==> config.mk <==
export PLATFORM = asap7
export DESIGN_NAME = regfile_arbiter
export DESIGN_NICKNAME = d
export VERILOG_FILES = /design/src/rtl/regfile_arb_pkg.sv /design/src/rtl/regfile_arbiter_rr.sv /design/src/rtl/regfile_arbiter.sv
export SDC_FILE = /design/constraint.sdc
export NUM_CORES = 1
export LEC_CHECK = 0
export ABC_AREA = 0
export BUFFER_PORTS_ARGS = -buffer_cell BUFx3_ASAP7_75t_R
export CAP_MARGIN = 10
export CORE_MARGIN = 1
export CORE_UTILIZATION = 47
export CORNER = BC
export CTS_CLUSTER_DIAMETER = 5
export DETAILED_ROUTE_END_ITERATION = 8
export GPL_ROUTABILITY_DRIVEN = 1
export PLACE_DENSITY = 0.88
export SYNTH_ARGS = -nofsm -noshare
export SYNTH_HDL_FRONTEND = slang
export SYNTH_SLANG_ARGS = --single-unit
==> constraint.sdc <==
# times in ps, capacitances in fF
create_clock -name clk -period 500 [get_ports clk]
set_input_delay 25 -clock clk [delete_from_list [all_inputs] [get_ports clk]]
set_output_delay 25 -clock clk [all_outputs]
set_load 5 [all_outputs]
==> src/rtl/regfile_arb_pkg.sv <==
// Shared defaults for the register-file arbiter slice.
package regfile_arb_pkg;
    localparam int DW_DEF    = 8;
    localparam int AW_DEF    = 3;
    localparam int N_REQ_MAX = 4;
endpackage

==> src/rtl/regfile_arbiter_rr.sv <==
// Round-robin arbiter: first eligible requester at or after the pointer wins;
// pointer moves past the winner only when the caller lets the grant stand.
module rr_arbiter #(
    parameter int N = 2
) (
    input  logic         clk,
    input  logic         clrn,
    input  logic [N-1:0] req,
    input  logic [N-1:0] mask,
    input  logic         advance,
    output logic [N-1:0] gnt
);
    localparam int PW = (N > 1) ? $clog2(N) : 1;

    logic [PW-1:0] r_ptr;
    logic [PW-1:0] w_win;
    logic [PW-1:0] w_nxt;
    logic [N-1:0]  w_elig;
    logic          w_found;

    always_comb begin
        gnt     = '0;
        w_found = 1'b0;
        w_win   = '0;
        w_elig  = req & ~mask;
        for (int k = 0; k < N; k++) begin
            if (!w_found && w_elig[(int'(r_ptr) + k) % N]) begin
                w_found                       = 1'b1;
                w_win                         = PW'((int'(r_ptr) + k) % N);
                gnt[(int'(r_ptr) + k) % N]    = 1'b1;
            end
        end
        w_nxt = (int'(w_win) == N - 1) ? '0 : w_win + PW'(1);
    end

    always_ff @(posedge clk or negedge clrn) begin
        if (!clrn)
            r_ptr <= '0;
        else if (advance && w_found)
            r_ptr <= w_nxt;
    end
endmodule

==> src/rtl/regfile_arbiter.sv <==
// Shares one write port and one registered read port of an 8x8 register file
// between N_REQ requesters, keeping read-after-write order on address collisions.
module regfile_arbiter
    import regfile_arb_pkg::*;
#(
    parameter int N_REQ = 2,
    parameter int DW    = DW_DEF,
    parameter int AW    = AW_DEF
) (
    input  logic                clk,
    input  logic                clrn,
    input  logic [N_REQ-1:0]    req_wr,
    input  logic [N_REQ*AW-1:0] wr_addr,
    input  logic [N_REQ*DW-1:0] wr_data,
    input  logic [N_REQ-1:0]    req_rd,
    input  logic [N_REQ*AW-1:0] rd_addr,
    output logic [N_REQ-1:0]    gnt_wr,
    output logic [N_REQ-1:0]    gnt_rd,
    output logic [N_REQ-1:0]    rvalid,
    output logic [DW-1:0]       rdata,
    output logic                rf_wen,
    output logic [AW-1:0]       rf_wsel,
    output logic [DW-1:0]       rf_d,
    output logic [AW-1:0]       rf_rsel,
    input  logic [DW-1:0]       rf_q
);
    logic [N_REQ-1:0] w_wr_mask;
    logic [N_REQ-1:0] w_rd_cand;
    logic [AW-1:0]    w_wsel;
    logic [DW-1:0]    w_wd;
    logic [AW-1:0]    w_rd_addr;
    logic             w_collide;

    logic             r_rd_prio;
    logic [AW-1:0]    r_pend_addr;
    logic [N_REQ-1:0] r_rvalid_p1;

    // A held read outranks writes that target the address it is waiting on.
    always_comb begin
        w_wr_mask = '0;
        for (int i = 0; i < N_REQ; i++)
            w_wr_mask[i] = r_rd_prio && (wr_addr[i*AW +: AW] == r_pend_addr);
    end

    rr_arbiter #(.N(N_REQ)) u_wr_arb (
        .clk     (clk),
        .clrn    (clrn),
        .req     (req_wr),
        .mask    (w_wr_mask),
        .advance (1'b1),
        .gnt     (gnt_wr)
    );

    rr_arbiter #(.N(N_REQ)) u_rd_arb (
        .clk     (clk),
        .clrn    (clrn),
        .req     (req_rd),
        .mask    ({N_REQ{1'b0}}),
        .advance (~w_collide),
        .gnt     (w_rd_cand)
    );

    always_comb begin
        w_wsel    = '0;
        w_wd      = '0;
        w_rd_addr = '0;
        for (int i = 0; i < N_REQ; i++) begin
            if (gnt_wr[i]) begin
                w_wsel = wr_addr[i*AW +: AW];
                w_wd   = wr_data[i*DW +: DW];
            end
            if (w_rd_cand[i])
                w_rd_addr = rd_addr[i*AW +: AW];
        end
    end

    // Read of the address being written this cycle waits one cycle for the new data.
    assign w_collide = (|gnt_wr) && (|w_rd_cand) && (w_rd_addr == w_wsel);

    assign gnt_rd  = w_collide ? '0 : w_rd_cand;
    assign rf_rsel = w_collide ? '0 : w_rd_addr;
    assign rf_wen  = |gnt_wr;
    assign rf_wsel = w_wsel;
    assign rf_d    = w_wd;

    always_ff @(posedge clk or negedge clrn) begin
        if (!clrn) begin
            r_rd_prio   <= 1'b0;
            r_pend_addr <= '0;
        end else if (w_collide) begin
            r_rd_prio   <= 1'b1;
            r_pend_addr <= w_rd_addr;
        end else if (r_rd_prio && (|gnt_rd) && (w_rd_addr == r_pend_addr)) begin
            r_rd_prio   <= 1'b0;
        end
    end

    // Read return stage: register file output lands one edge after the grant.
    always_ff @(posedge clk or negedge clrn) begin
        if (!clrn)
            r_rvalid_p1 <= '0;
        else
            r_rvalid_p1 <= gnt_rd & req_rd;
    end

    assign rvalid = r_rvalid_p1;
    assign rdata  = rf_q;
endmodule

---- After elaboration in Yosys (flattened, before gate mapping) ----
Index checks and enable logic that the tools add are counted.
operators by class
  mux-type cells .......................... 42
  add/sub/neg operators ................... 4
  reductions and logical operators ........ 19
  eq/ne operators ......................... 4
  bitwise logic cells ..................... 8
  magnitude comparators ................... 8
operators with widths
  cell                   number
  $mux W1                26
  $mux W8                2
  $mux W3                5
  $logic_and A1 B1 Y1    13
  $eq A3 B3 Y1           4
  $mux W2                5
  $lt A2 B3 Y1 const B   2
  $reduce_or A2 Y1       3
  $add A1 B1 Y1 const B  4
  $and A2 B2 Y2          2
  $demux W1 S1           4
  $ge A2 B1 Y1 const B   2
  $lt A1 B2 Y1 const B   2
  $or A2 B2 Y2           2
  $and A1 B1 Y1 const A  2
  $ge A1 B1 Y1 const B   2
  $logic_not A1 Y1       2
  $not A2 Y2             1
  $reduce_bool A2 Y1     1
  $not A1 Y1             1
storage, ports and cells
  output and inout bits ................... 29
  input bits .............................. 42
  register bits after elaboration ......... 8

---- Depth between registers and ports, before layout ----
Gate-level depths: netlist of run 1.
  depth after elaboration ................. 20
  mapped depth ............................ 9
  gate-level depth less buffers ........... 7

---- Hierarchy ----
From an unflattened synthesis of run 1, not the netlist that was laid out.
unflattened totals
  cell total of the unflattened synthesis .. 120
  area total of the unflattened synthesis .. 14.449 um^2
modules (own cells, without submodules)
  module           cells each  seq. area each (um^2)  area an instance (um^2)  times used
  regfile_arbiter  96          2.274                  11.912                   1
  rr_arbiter       12          0.379                  1.268                    2

---- Worst setup path before layout of run 1 ----
No wires, ideal clock.
  path type ............................... register to output
  start point ............................. reg r_pend_addr[2]
  end point ............................... out gnt_rd[0]
  cell stages (with the launch flop) ...... 10
  setup slack ............................. 216.1 ps
  arrival time ............................ 258.9 ps
  data required time ...................... 475.0 ps
  cells stage by stage .................... DFFASRHQNx1 BUFx6f XNOR2x1 OR4x1 OA211x2 BUFx4f AO22x2 XOR2x2 NAND3x2 AND2x2
RTL lines
  what                                        RTL line                  text
  start, declared                             regfile_arbiter.sv:35     logic [AW-1:0] r_pend_addr;
  start signal, assigned                      regfile_arbiter.sv:92     r_pend_addr <= w_rd_addr;
  $eq A3 B3 Y1                                regfile_arbiter.sv:42     w_wr_mask[i] = r_rd_prio && (wr_addr[i*AW +: AW] == r_pend_addr);
  $logic_and A1 B1 Y1                         regfile_arbiter.sv:42
  $not A2 Y2 *                                regfile_arbiter_rr.sv:25  w_elig = req & ~mask;
  $and A2 B2 Y2 *                             regfile_arbiter_rr.sv:25
  $mux W1 (implied by the code) (2 in a row)  regfile_arbiter_rr.sv:27  if (!w_found && w_elig[(int'(r_ptr) + k) % N]) begin
  $mux W1                                     regfile_arbiter_rr.sv:27
  $logic_not A1 Y1                            regfile_arbiter_rr.sv:27
  $logic_and A1 B1 Y1                         regfile_arbiter_rr.sv:27
  $mux W2 *                                   regfile_arbiter_rr.sv:27
  via gnt_wr[1]                               regfile_arbiter.sv:17     output logic [N_REQ-1:0] gnt_wr,
  $mux W3 *                                   regfile_arbiter.sv:68     if (gnt_wr[i]) begin
  via rf_wsel[1]                              regfile_arbiter.sv:22     output logic [AW-1:0] rf_wsel,
  $eq A3 B3 Y1 *                              regfile_arbiter.sv:78     assign w_collide = (|gnt_wr) && (|w_rd_cand) && (w_rd_addr == w_wsel);
  $logic_and A1 B1 Y1 *                       regfile_arbiter.sv:78
  $mux W2 *                                   regfile_arbiter.sv:80     assign gnt_rd = w_collide ? '0 : w_rd_cand;
  end, declared                               regfile_arbiter.sv:18     output logic [N_REQ-1:0] gnt_rd,
The timed path passes the listed nets; every way through them passes the cells marked *. The select of a mux whose other input is x is not followed.

---- Final worst setup path of run 1 ----
  start point ............................. reg r_pend_addr[2]
  end point ............................... out gnt_rd[0]
on the way
  cells in the longest elaborated chain, start to end .. 15
RTL lines
  what                                        RTL line
  $eq A3 B3 Y1                                regfile_arbiter.sv:42
  $logic_and A1 B1 Y1                         regfile_arbiter.sv:42
  $not A2 Y2 *                                regfile_arbiter_rr.sv:25
  $and A2 B2 Y2 *                             regfile_arbiter_rr.sv:25
  $mux W1 (implied by the code) (2 in a row)  regfile_arbiter_rr.sv:27
  $mux W1                                     regfile_arbiter_rr.sv:27
  $logic_not A1 Y1                            regfile_arbiter_rr.sv:27
  $logic_and A1 B1 Y1                         regfile_arbiter_rr.sv:27
  $mux W2 *                                   regfile_arbiter_rr.sv:27
  $mux W3 (2 in a row)                        regfile_arbiter.sv:68
  $eq A3 B3 Y1                                regfile_arbiter.sv:78
  $logic_and A1 B1 Y1 *                       regfile_arbiter.sv:78
  $mux W2 *                                   regfile_arbiter.sv:80
Every way passes the cells marked *; elsewhere a longest branch is shown, timed or not. The select of a mux whose other input is x is not followed.

==> impl.org, run 1 <==
** Clock tree
- For the worst-skew pair, the clock arrives at the later sink with an insertion delay of 28 ps.
- Gates resized during post-CTS repair numbered 0.
- The cell sitting at the root of the clock tree is a BUFx2.
- CTS tree :: built
- Counting along the longest clock path gives a buffer depth of 2.
- Number of setup buffers added after CTS :: 0
- Clock-pin slew was measured on the worst setup and hold paths at 11 ps.
- In this run the number of H-tree levels came out at 1.
- Counting the buffers created by CTS gives 3.
- Clock Sink Count :: 8

** Run
- Max capacitance violation total :: 0

** Yosys
- The share of synthesized area in the top cell type comes to 0.219.
- Ranked by total cell area, the synthesized netlist is headed by DFFASRHQNx1, AO22x1, XOR2x2, XNOR2x1, AND4x1.
- The most common cell in the synthesized netlist is AO22x1.
- Ys Warns :: 1
- By count the netlist is led by AO22x1, BUFx2, DFFASRHQNx1, XOR2x2.
- Synthesis produced 102 cells.
- Async set-or-reset flop fraction in the synthesized netlist :: 1.00
- Mean cell area of the mapped netlist :: 0.136 um2
- Counting flops and latches in the post-synthesis netlist gives 8.
- In this run, distinct cell masters in the synthesized netlist total 28.
- DFFASRHQNx1 takes more of the synthesized area than any other cell.
- Main flop type after synthesis :: DFFASRHQNx1
- Synthesized area :: 13.8 um2
- Sequential-to-total area share from yosys stat :: 0.219

** Die
- The die covers 55.1 um2.
- Initial core utilization :: 0.504
- Num rows :: 19
- Overall die height :: 7.42 um
- Number of primary I/O pins :: 71
- The region available for standard cell placement spans 27.4 um2.
- Measured along the x axis, the die boundary spans 7.42 um.

** Route
- The final layout contains routed wiring with a total length of 338 um.
- After detailed routing, the M3 layer carries 154 um of wire.
- The routed layout has 1187 vias.
- In the routed design, unresolved DRC markers number 0.
- Once detail routing completed, the nets flagged for antenna violations numbered 0.
- Wire length the detailed router placed on M2 :: 101 um
- Top routing layer in use :: M5
- Drt wl/cell :: 1.77 um
- Routed length on M4 :: 32 um
- Iteration-0 DRC Markers :: 10
- In the routed layout, each cell is associated on average with a via count of 6.21.
- Detailed-router iteration count before antenna repair :: 2

** GRT
- Via count of the first global-routing pass :: 1214
- Entering global routing, the biggest net connects 12 pins.
- The first global-routing pass estimated 539 um of wire.
- For this run, the total global-route usage over all layers was measured as 0.0752.
- After global routing the overflow that remains totals 0.

** Placement
- Once detailed placement completed, the half-perimeter wirelength came to 301 um.
- Total instance count after detailed placement :: 187
- Number of buffer cells added on primary ports :: 54
- The congestion estimate from routability-driven global placement came to 0.511.

** Timing
- For the pin with the worst max-slew slack, the measured transition is 62.3 ps.
- Slew headroom :: 0.805
- In the finished design, the share of the clock period the worst path needs comes to 0.679.
- Setup repair after global routing missed its margin :: no
- Min Tclk post-route :: 339 ps
- Max-slew violations :: 0
- For this run, the top clock speed supported by timing is 2.95 GHz.
- Number of setup violations in the final report :: 0
- Clock skew on the completed layout was measured at 1.37 ps.
- The total count of hold-check failures in the final report came to 0.
- Adding up every negative setup slack in the final design gives 0 ps.

** Power and ir drop
- The design draws 0.265 mW.
- Maximum vdd drop :: 6150 uV
- The analysis attributes to cell leakage a power of 11.1 nW.
- Dividing total power by cell area gives a power density of 14000 nW/um2.

** Worst setup path
- Largest stage delay on the critical path :: 66 ps
- CP Data Arrival Time :: 314 ps
- Cell chain of the critical path :: XNOR2x1 > OR4x1 > OA211x2 > AO22x1 > XOR2x2 > NAND3x2 > AND2x2 > BUFx3
- Critical Path Start Type :: flip-flop
- Maximum net fanout on the critical path :: 11
- Capturing element type of the critical path :: output pin
- For this design, the slowest cell found on the critical path is DFFASRHQNx1.
- At the worst endpoint, the required time is 475 ps.
- Critical setup path kind :: flip-flop to output pin

** Final layout
- Synth-to-Final Area Change :: 37.1%
- Number of nets in the finished design :: 197
- The number of antenna diodes in the final layout is 0.
- Share of layout cells above drive strength 1 :: 0.556
- At the end of the flow the core is filled with cells to 0.691.
- The finished layout holds 191 standard cells, fillers aside.

** Run status
- The flow ran to the end, and the final reports show no timing, DRC or antenna violations.

** Hold path
- Class of the tightest hold or removal check :: input port to async pin
## layer usage
metal | vias to the layer above | global-route usage
M4 | 68 | 0.0341
M6 | 0 | 0
M3 | 92 | 0.134
M1 | 442 | -
M5 | 0 | 0.0650
M7 | - | 0
M2 | 585 | 0.141
## logic make-up (layout without fill, tap and decap cells)
family,after synthesis,after routing,share of synthesized area
AOI/OAI and AO/OA,32,32,0.288
other,1,8,0.00316
DFF,8,8,0.219
buffers and inverters,21,65,0.116
and+or+nand+nor,23,23,0.170
xor gates and xnor gates,17,17,0.204
## cell type report
| type | instances | area [um2] |
|---|---|---|
| Tap cell | 38 | 1.11 |
| Fill cell | 147 | 8.47 |
| Multi-Input combinational cell | 72 | 9.14 |
| Clock buffer | 3 | 0.219 |
| Timing Repair Buffer | 55 | 4.80 |
| Tie cell | 8 | 0.350 |
| Sequential cell | 8 | 3.03 |
| Inverter | 7 | 0.306 |
## final timing paths
kind	from	to	slack, ps	cells after the start
worst max-delay path	r_pend_addr[2]$_DFFE_PN0P_	gnt_rd[0]	161	8
worst min-delay path	clrn	rvalid[0]$_DFF_PN0_	3	2
worst max register to register	r_pend_addr[2]$_DFFE_PN0P_	rvalid[0]$_DFF_PN0_	216	7
worst min register to register	r_rd_prio$_DFFE_PN0P_	r_rd_prio$_DFFE_PN0P_	46	1
max in group asynchronous	clrn	u_wr_arb.r_ptr$_DFFE_PN0P_	486	2
min in group clk	req_rd[0]	u_rd_arb.r_ptr$_DFFE_PN0P_	12	3
## where the power goes
part	leakage [nW]	internal [mW]	switching, mW
Sequential	0.957	0.0401	0.0208
Clock	0.130	0.00800	0.00765
Combinational	10.0	0.0949	0.0934
## state kept, by name (all words and copies together), names as in the netlist
name and count:
r_pend_addr 3, rvalid 2, u_rd_arb.r_ptr 1, r_rd_prio 1, u_wr_arb.r_ptr 1
## timing repair
action                                  in CTS  in global routing
hold buffers                                 1                  0
endpoints found under the setup margin       0                  0
endpoints found under the hold margin        8                  0
## stage by stage
| step | setup WS (ps) | area (um2) | hold WS (ps) |
|---|---|---|---|
| floorplan | 216 | 14.1 | 8.10 |
| global placement | 200 | 18.7 | 26.5 |
| detailed placement | 194 | 18.7 | 27.0 |
| CTS | 163 | 19.0 | 2.39 |
| global route | 154 | 19.0 | 2.42 |
| finish | 161 | 19.0 | 2.53 |
## worst max-delay path, delay by kind of cell (launching register included)
| kind | cells | cell delay, ps |
|---|---|---|
| compound gates | 2 | 66 |
| xor+xnor | 2 | 52 |
| buf+inv | 1 | 17 |
| flops | 1 | 66 |
| simple gates | 3 | 81 |
## layout by cell type (no fill, tap or decap), types with 3 or more instances in the layout
| cell type | netlist | final |
|---|---|---|
| DFFASRHQNx1 | 8 | 8 |
| XOR2x2 | 8 | 8 |
| OA211x2 | 4 | 4 |
| AO22x1 | 11 | 11 |
| AOI21x1 | 6 | 6 |
| INVx1 | 7 | 7 |
| AND2x2 | 7 | 7 |
| AND4x1 | 7 | 7 |
| BUFx2 | 8 | 4 |
| XNOR2x1 | 6 | 6 |
| AOI22x1 | 3 | 3 |
| TIEHIx1 | 1 | 8 |
| BUFx3 | 1 | 54 |
| XNOR2x2 | 3 | 3 |
Note: power is estimated with default switching activity, not from simulation.
==> run 2: changes to the inputs <==
--- a/config.mk
+++ b/config.mk
@@ -9,12 +9,12 @@
 export BUFFER_PORTS_ARGS = -buffer_cell BUFx3_ASAP7_75t_R
 export CAP_MARGIN = 10
 export CORE_MARGIN = 1
-export CORE_UTILIZATION = 47
+export CORE_UTILIZATION = 40
 export CORNER = BC
 export CTS_CLUSTER_DIAMETER = 5
 export DETAILED_ROUTE_END_ITERATION = 8
 export GPL_ROUTABILITY_DRIVEN = 1
-export PLACE_DENSITY = 0.88
+export PLACE_DENSITY = 0.8
 export SYNTH_ARGS = -nofsm -noshare
 export SYNTH_HDL_FRONTEND = slang
 export SYNTH_SLANG_ARGS = --single-unit
==> constraint.sdc (replaced) <==
# times in ps, capacitances in fF
create_clock -name clk -period 280 [get_ports clk]
set_input_delay 14 -clock clk [delete_from_list [all_inputs] [get_ports clk]]
set_output_delay 14 -clock clk [all_outputs]
set_load 5 [all_outputs]
==> run 2 against run 1 <==
Net effect:
- the run now ends with setup timing unresolved
- final cell count up 11%
- worst hold slack better by 0.89 ps
- die area up 13%
- first-iteration DRC count up 50%
- clock power up 90%
- final area up 11%
- sequential share of layout area down 1.6 points
- clock-buffer cell count unchanged
- total power up 100%
- global-route usage up 0.11 points
- largest power group unchanged
==> impl.org, run 2 (synthesis gave the netlist of run 1 again) <==
** Run status
- Run status :: finished with violations
- The final reports fail on setup timing.

** Die
- Core area :: 33.1 um2
- In this run the core area contains 21 standard-cell rows.
- From bottom edge to top edge, the die measures 7.88 um.
- Die X-Extent :: 7.88 um
- The die covers 62.1 um2.
- 71 I/O pins were placed.
- Initial core utilization :: 0.418

** Run
- Max capacitance violation total :: 0

** Power and ir drop
- The worst-case IR drop observed on VDD is 13400 uV.
- Final total power :: 0.542 mW
- Leakage power :: 12.9 nW
- Dividing total power by cell area gives a power density of 25800 nW/um2.

** Route
- The first routing iteration left 15 violations.
- In the routed layout, each cell is associated on average with a via count of 6.03.
- Detailed-route DRC error count :: 0
- Detailed-router iteration count before antenna repair :: 2
- The routed layout has 1279 vias.
- The count of nets left with antenna violations once routing finished came out at 0.
- Drt wl/cell :: 1.74 um
- Post-detailed-routing wire length :: 368 um

** Final layout
- Share of layout cells above drive strength 1 :: 0.606
- The layout has 185 filler cells.
- Compared with the post-synthesis result, the final layout area differs by 52.0%.
- Counting flops per register, the top entry is r_pend_addr.
- For this run, the post-layout net count is 214.
- Top library cells by usage in the layout, fill and taps aside :: BUFx3, AO22x1, XOR2x2, DFFASRHQNx1, TIEHIx1
- Most common cell after layout, fill and taps aside :: BUFx3
- The register with the most flip-flops in the layout has 3 of them.
- Antenna diode count :: 0

** Timing
- Based on the critical path, the design can be clocked at up to 3.54 GHz.
- Final worst setup slack :: -2.83 ps
- Setup repair after global routing missed its margin :: yes
- The total count of hold-check failures in the final report is 0.
- Setup violations remaining at the end of the flow were counted as 5.
- For the pin with the worst max-slew slack, the measured transition is 42.7 ps.
- Min Tclk post-route :: 283 ps
- The number of pins exceeding their max-slew limit in the final report came to 0.
- Hold is met by 3.42 ps.
- In the finished design, the share of the clock period the worst path needs comes to 1.01.
- Slew headroom :: 0.867
- Worst clock skew :: 1.46 ps

** Clock tree
- Maximum count of clock buffers along a single path :: 2
- TritonCTS built the clock tree.
- Max H-tree Level :: 1
- Clock tree synthesis inserted a total of 3 buffers.
- The tree is rooted in a BUFx2.
- The later pin in the worst-skew pair is clocked with a latency of 28 ps.
- Clock-pin slew on the worst setup and hold paths :: 12 ps
- Clock Sink Count :: 8

** Placement
- Input and output buffers added on the ports amount to 54.
- Post-DP HPWL :: 299 um
- Routability-driven placement finished with a final weighted congestion of 0.537.

** GRT
- For this run, global-route usage on M4 was measured as 0.0396.
- All-Layer GR Usage :: 0.0763
- Pin count of the biggest net entering global routing :: 10
- In the global route stage, M2 resource usage came out at 0.147.
- Busiest layer in global routing :: M3
- The first global-routing pass estimated 580 um of wire.
- Global routing finished with a remaining overflow of 0.
- Global routing usage on M3 :: 0.152
- The number of global-route vias before repair is 1296.

** Worst setup path
- Along the worst path, the maximum fanout reaches 5.
- In this run the worst setup path begins at r_pend_addr[0]$_DFFE_PN0P_.
- STA classifies the critical path startpoint as a flip-flop.
- STA classifies the critical path endpoint as an output pin.
- Critical setup path kind :: flip-flop to output pin
- CP Data Arrival Time :: 269 ps
- In this run the critical register-to-register path is launched from r_pend_addr[0]$_DFFE_PN0P_.
- STA puts the critical path data required time at 266 ps.

** Hold path
- In this run the worst hold path is classified as input port to flip-flop.
- The worst hold path begins at req_wr[0].
[run 2: per-stage QoR]
stage	setup slack [ps]	TNS (ps)	instances	utilization	cell area, um2
finish	-2.83	-13.0	212	0.635	21.0
global route	-11.0	-52.2	212	0.635	21.0
CTS	-0.932	-0.932	211	0.633	20.9
detailed placement	14.1	0	198	0.586	19.4
global placement	16.7	0	198	0.586	19.4
floorplan	5.14	0	109	-	14.1
[run 2: final timing paths]
check,endpoint,slack (ps),cells after the start
worst max-delay path,gnt_rd[1],-3,9
worst min-delay path,u_wr_arb.r_ptr$_DFFE_PN0P_,3,3
worst max register to register,u_rd_arb.r_ptr$_DFFE_PN0P_,21,10
worst min register to register,r_rd_prio$_DFFE_PN0P_,45,1
max in group asynchronous,u_wr_arb.r_ptr$_DFFE_PN0P_,264,3
min in group asynchronous,u_rd_arb.r_ptr$_DFFE_PN0P_,5,3
[run 2: layer usage]
metal  wire length (um)  part of all wire
M2                  122              0.33
M5                   22             0.060
M3                  170              0.46
M6                    0                 0
M7                    0                 0
M4                   53              0.14
[run 2: worst max-delay path, stage by stage, from the launching register on]
cell and delay, ps:
DFFASRHQNx1 43, BUFx6f 18, XNOR2x1 15, OR4x1 32, OA211x2 32, AO22x2 21
XOR2x2 25, NAND3x2 20, AND2x4 18, BUFx6f 13
[run 2: timing repair]
| item | CTS | global route |
|---|---|---|
| resized for setup | 9 | 0 |
| hold buffers | 3 | 0 |
| endpoints found under the hold margin | 9 | 0 |
| setup buffers | 7 | 1 |
| setup endpoints to repair | 5 | 5 |
| pin swaps | 9 | 2 |
[run 2: area by class of cell]
class / instances / area (um2) / area share
tie cells: 8 / 0.350 / 0.0167
clock buffers: 3 / 0.219 / 0.0104
multi-input cells: 72 / 9.27 / 0.441
inverters: 7 / 0.306 / 0.0146
repair buffers: 72 / 6.60 / 0.314
well taps: 42 / 1.22 / 0.0583
flip-flops and latches: 8 / 3.03 / 0.144
[run 2: report_power, final]
| group | leakage (nW) | total (mW) | internal, mW | switching (mW) |
|---|---|---|---|---|
| logic | 11.8 | 0.425 | 0.224 | 0.201 |
| clock network | 0.130 | 0.0296 | 0.0144 | 0.0152 |
| registers | 0.957 | 0.0871 | 0.0714 | 0.0157 |
==> run 3: changes to the inputs <==
--- a/config.mk
+++ b/config.mk
@@ -9,12 +9,11 @@
 export BUFFER_PORTS_ARGS = -buffer_cell BUFx3_ASAP7_75t_R
 export CAP_MARGIN = 10
 export CORE_MARGIN = 1
-export CORE_UTILIZATION = 40
+export CORE_UTILIZATION = 47
 export CORNER = BC
 export CTS_CLUSTER_DIAMETER = 5
 export DETAILED_ROUTE_END_ITERATION = 8
-export GPL_ROUTABILITY_DRIVEN = 1
-export PLACE_DENSITY = 0.8
+export PLACE_DENSITY = 0.88
 export SYNTH_ARGS = -nofsm -noshare
 export SYNTH_HDL_FRONTEND = slang
 export SYNTH_SLANG_ARGS = --single-unit
==> constraint.sdc (replaced) <==
# times in ps, capacitances in fF
create_clock -name clk -period 330 [get_ports clk]
set_input_delay 16.5 -clock clk [delete_from_list [all_inputs] [get_ports clk]]
set_output_delay 16.5 -clock clk [all_outputs]
set_load 5 [all_outputs]
==> run 3 against run 2 <==
Net effect:
- the flow now finishes without violations
- die area is 11% lower
- non-clock buffer count shrank 12
- sequential cell count is the same
- final cell count decreased by 7.5%
- worst hold slack improved by 0.18 ps
- combinational power shrank 24%
- core utilization is 7.8 points higher
- via count shrank 5.7%
- clock power fell by 21%
- critical endpoint unchanged
==> impl.org, run 3 (synthesis gave the netlist of run 1 again) <==
** Final layout
- The repair_antennas step left the layout with diodes totalling 0.
- Utilization of the core after routing :: 0.713
- From synthesis to final layout, the design area changed by 41.5%.
- The library cell used most frequently in the layout, excluding fill and tap cells, is BUFx3.
- Leaving out fill and tap cells, the most frequent cells in the layout are BUFx3, AO22x1, XOR2x2, DFFASRHQNx1, TIEHIx1.
- In the final design database the tool counted 202 nets.
- Share of layout cells above drive strength 1 :: 0.570
- The register with the most flip-flops in the layout has 3 of them.
- After routing the design area is 19.6 um2.
- Filler cell count in the final layout :: 148
- The register with the most flip-flops in the final layout is r_pend_addr.

** Worst setup path
- Capturing element type of the critical path :: output pin
- The critical path in this run is classified as flip-flop to output pin.
- CP Data Arrival Time :: 298 ps
- CP Data Required Time :: 314 ps
- Maximum net fanout on the critical path :: 11
- Critical Path Start Type :: flip-flop

** Placement
- Number of buffer cells added on primary ports :: 54
- In this run the cell area measured after placement is 18.7 um2.
- Pre-CTS setup slack :: 34.2 ps
- Post-DP HPWL :: 304 um
- RePlAce Congestion :: 0.511

** Clock tree
- TritonCTS created 3 clock buffers.
- TritonCTS built the clock tree.
- Clk root buf :: BUFx2
- The longest clock path from root to sink contains 2 buffers.
- CTS saw 8 sinks.
- Clock latency of the later-clocked register in the worst-skew pair :: 27 ps
- CTS built an H-tree with a depth of 1.
- Clock-pin slew was measured on the worst setup and hold paths at 10 ps.

** Die
- Measured along the y axis, the die boundary spans 7.42 um.
- Core area :: 27.4 um2
- Full die area :: 55.1 um2
- For this configuration, the core starts out at a cell density of 0.504.
- Die X-Extent :: 7.42 um
- During I/O placement, the number of pins put on the boundary was 71.
- Row generation in the floorplan step produced 19 rows.

** GRT
- Global-route wire length before repair :: 547 um
- All-Layer GR Usage :: 0.0758
- For this run the aggregate overflow at the end of global routing stands at 0.
- Via count of the first global-routing pass :: 1211
- Entering global routing, the biggest net connects 12 pins.

** Route
- Summed over all nets, wire length on M3 after detailed routing comes to 149 um.
- Detailed-route DRC error count :: 0
- Before antenna repair, the detailed router went through 3 iterations.
- Wire length the detailed router placed on M2 :: 107 um
- Routed length on M4 :: 36 um
- For this block, the initial DRC count from the detailed router was 29.
- Number of nets with antenna violations after routing :: 0
- The routed layout has 1206 vias.
- The highest layer touched by signal routing is M5.
- Drt wl/cell :: 1.77 um
- Via density :: 6.15
- The routed design has 346 um of wire.

** Timing
- Slew at the pin closest to its max-slew limit :: 56.1 ps
- The worst path in the final design needs a cycle of 315 ps, including I/O delays and setup.
- Setup TNS :: 0 ps
- Derived from the worst setup path, the maximum achievable clock frequency is 3.18 GHz.
- Setup repair after global routing missed its margin :: no
- Final period utilization :: 0.954
- Final worst setup slack :: 15.3 ps
- Setup violations remaining at the end of the flow were counted as 0.
- Slew headroom :: 0.825
- The clock arrives with 1.21 ps of skew.
- Count of endpoints failing hold in the final timing report :: 0
- The number of pins exceeding their max-slew limit in the final report came to 0.

** Power and ir drop
- Combinational cell fraction of total power :: 0.769
- Summed over all nets, the switching power comes to 0.189 mW.
- IR analysis of the VDD net gives a maximum drop of 11200 uV.
- Of the total power, the share spent switching nets is 0.446.
- Leakage power :: 11.6 nW
- Register share of total power :: 0.175
- Power per cell area :: 21600 nW/um2
- The internal portion of the total power is 0.234 mW.
- Of the total power, the clock network draws 0.055.

** Run
- Max capacitance violation total :: 0

** Run status
- The run finished with clean final reports.

** Hold path
- The path class of the tightest hold or removal check is input port to flip-flop.
[run 3: cell count changes in the layout (fill, tap and decap cells not counted), sizes merged]
cell  delta
BUF     -12
[run 3: worst paths after layout]
path	endpoint	cells after the start	start	slack, ps
max	gnt_rd[1]	9	r_pend_addr[2]$_DFFE_PN0P_	15
min reg2reg	r_rd_prio$_DFFE_PN0P_	1	r_rd_prio$_DFFE_PN0P_	45
min	u_rd_arb.r_ptr$_DFFE_PN0P_	3	req_rd[0]	4
min in group asynchronous	r_rd_prio$_DFFE_PN0P_	3	clrn	8
max reg2reg	rvalid[0]$_DFF_PN0_	8	r_pend_addr[2]$_DFFE_PN0P_	62
max in group asynchronous	r_pend_addr[2]$_DFFE_PN0P_	3	clrn	311
[run 3: final cells by class]
type	count	area, um2	share of cell area
multi-input cells	72	9.14	0.468
inverters	7	0.306	0.0157
repair buffers	60	5.39	0.276
tie cells	8	0.350	0.0179
clock buffers	3	0.219	0.0112
well taps	38	1.11	0.0567
flip-flops and latches	8	3.03	0.155
[run 3: repair_timing]
action	4_1_cts	5_1_grt
hold endpoints to repair	8	0
hold buffers	2	0
resized for setup	0	0
setup buffers	0	4
setup endpoints to repair	0	3
[run 3: power groups by stage]
stage,Sequential [mW],Combinational [mW],Clock (mW)
floorplan,0.0729,0.259,0
global placement,0.0922,0.282,0
detailed placement,0.0928,0.285,0
CTS,0.0920,0.286,0.0239
global route,0.0750,0.336,0.0248
finish,0.0741,0.325,0.0234
[run 3: critical path, cell delays in order, from the launching register on]
cell         delay [ps]
DFFASRHQNx1          42
BUFx6f               19
XNOR2x1              16
OR4x1                32
OA211x2              41
AO22x1               26
XOR2x2               29
NAND3x2              24
AND2x2               22
BUFx3                17
[run 3: per-stage QoR]
step	power [mW]	hold slack, ps	std cells
finish	0.423	3.59	196
global route	0.436	2.86	196
CTS	0.402	2.69	192
detailed placement	0.378	18.1	187
global placement	0.374	18.3	187
floorplan	0.332	-0.403	109
[run 3: routing by layer]
layer | global-route usage | vias up
M7 | 0 | -
M6 | 0 | 0
M5 | 0.0650 | 0
M4 | 0.0370 | 65
M3 | 0.134 | 97
M2 | 0.142 | 592
M1 | - | 452
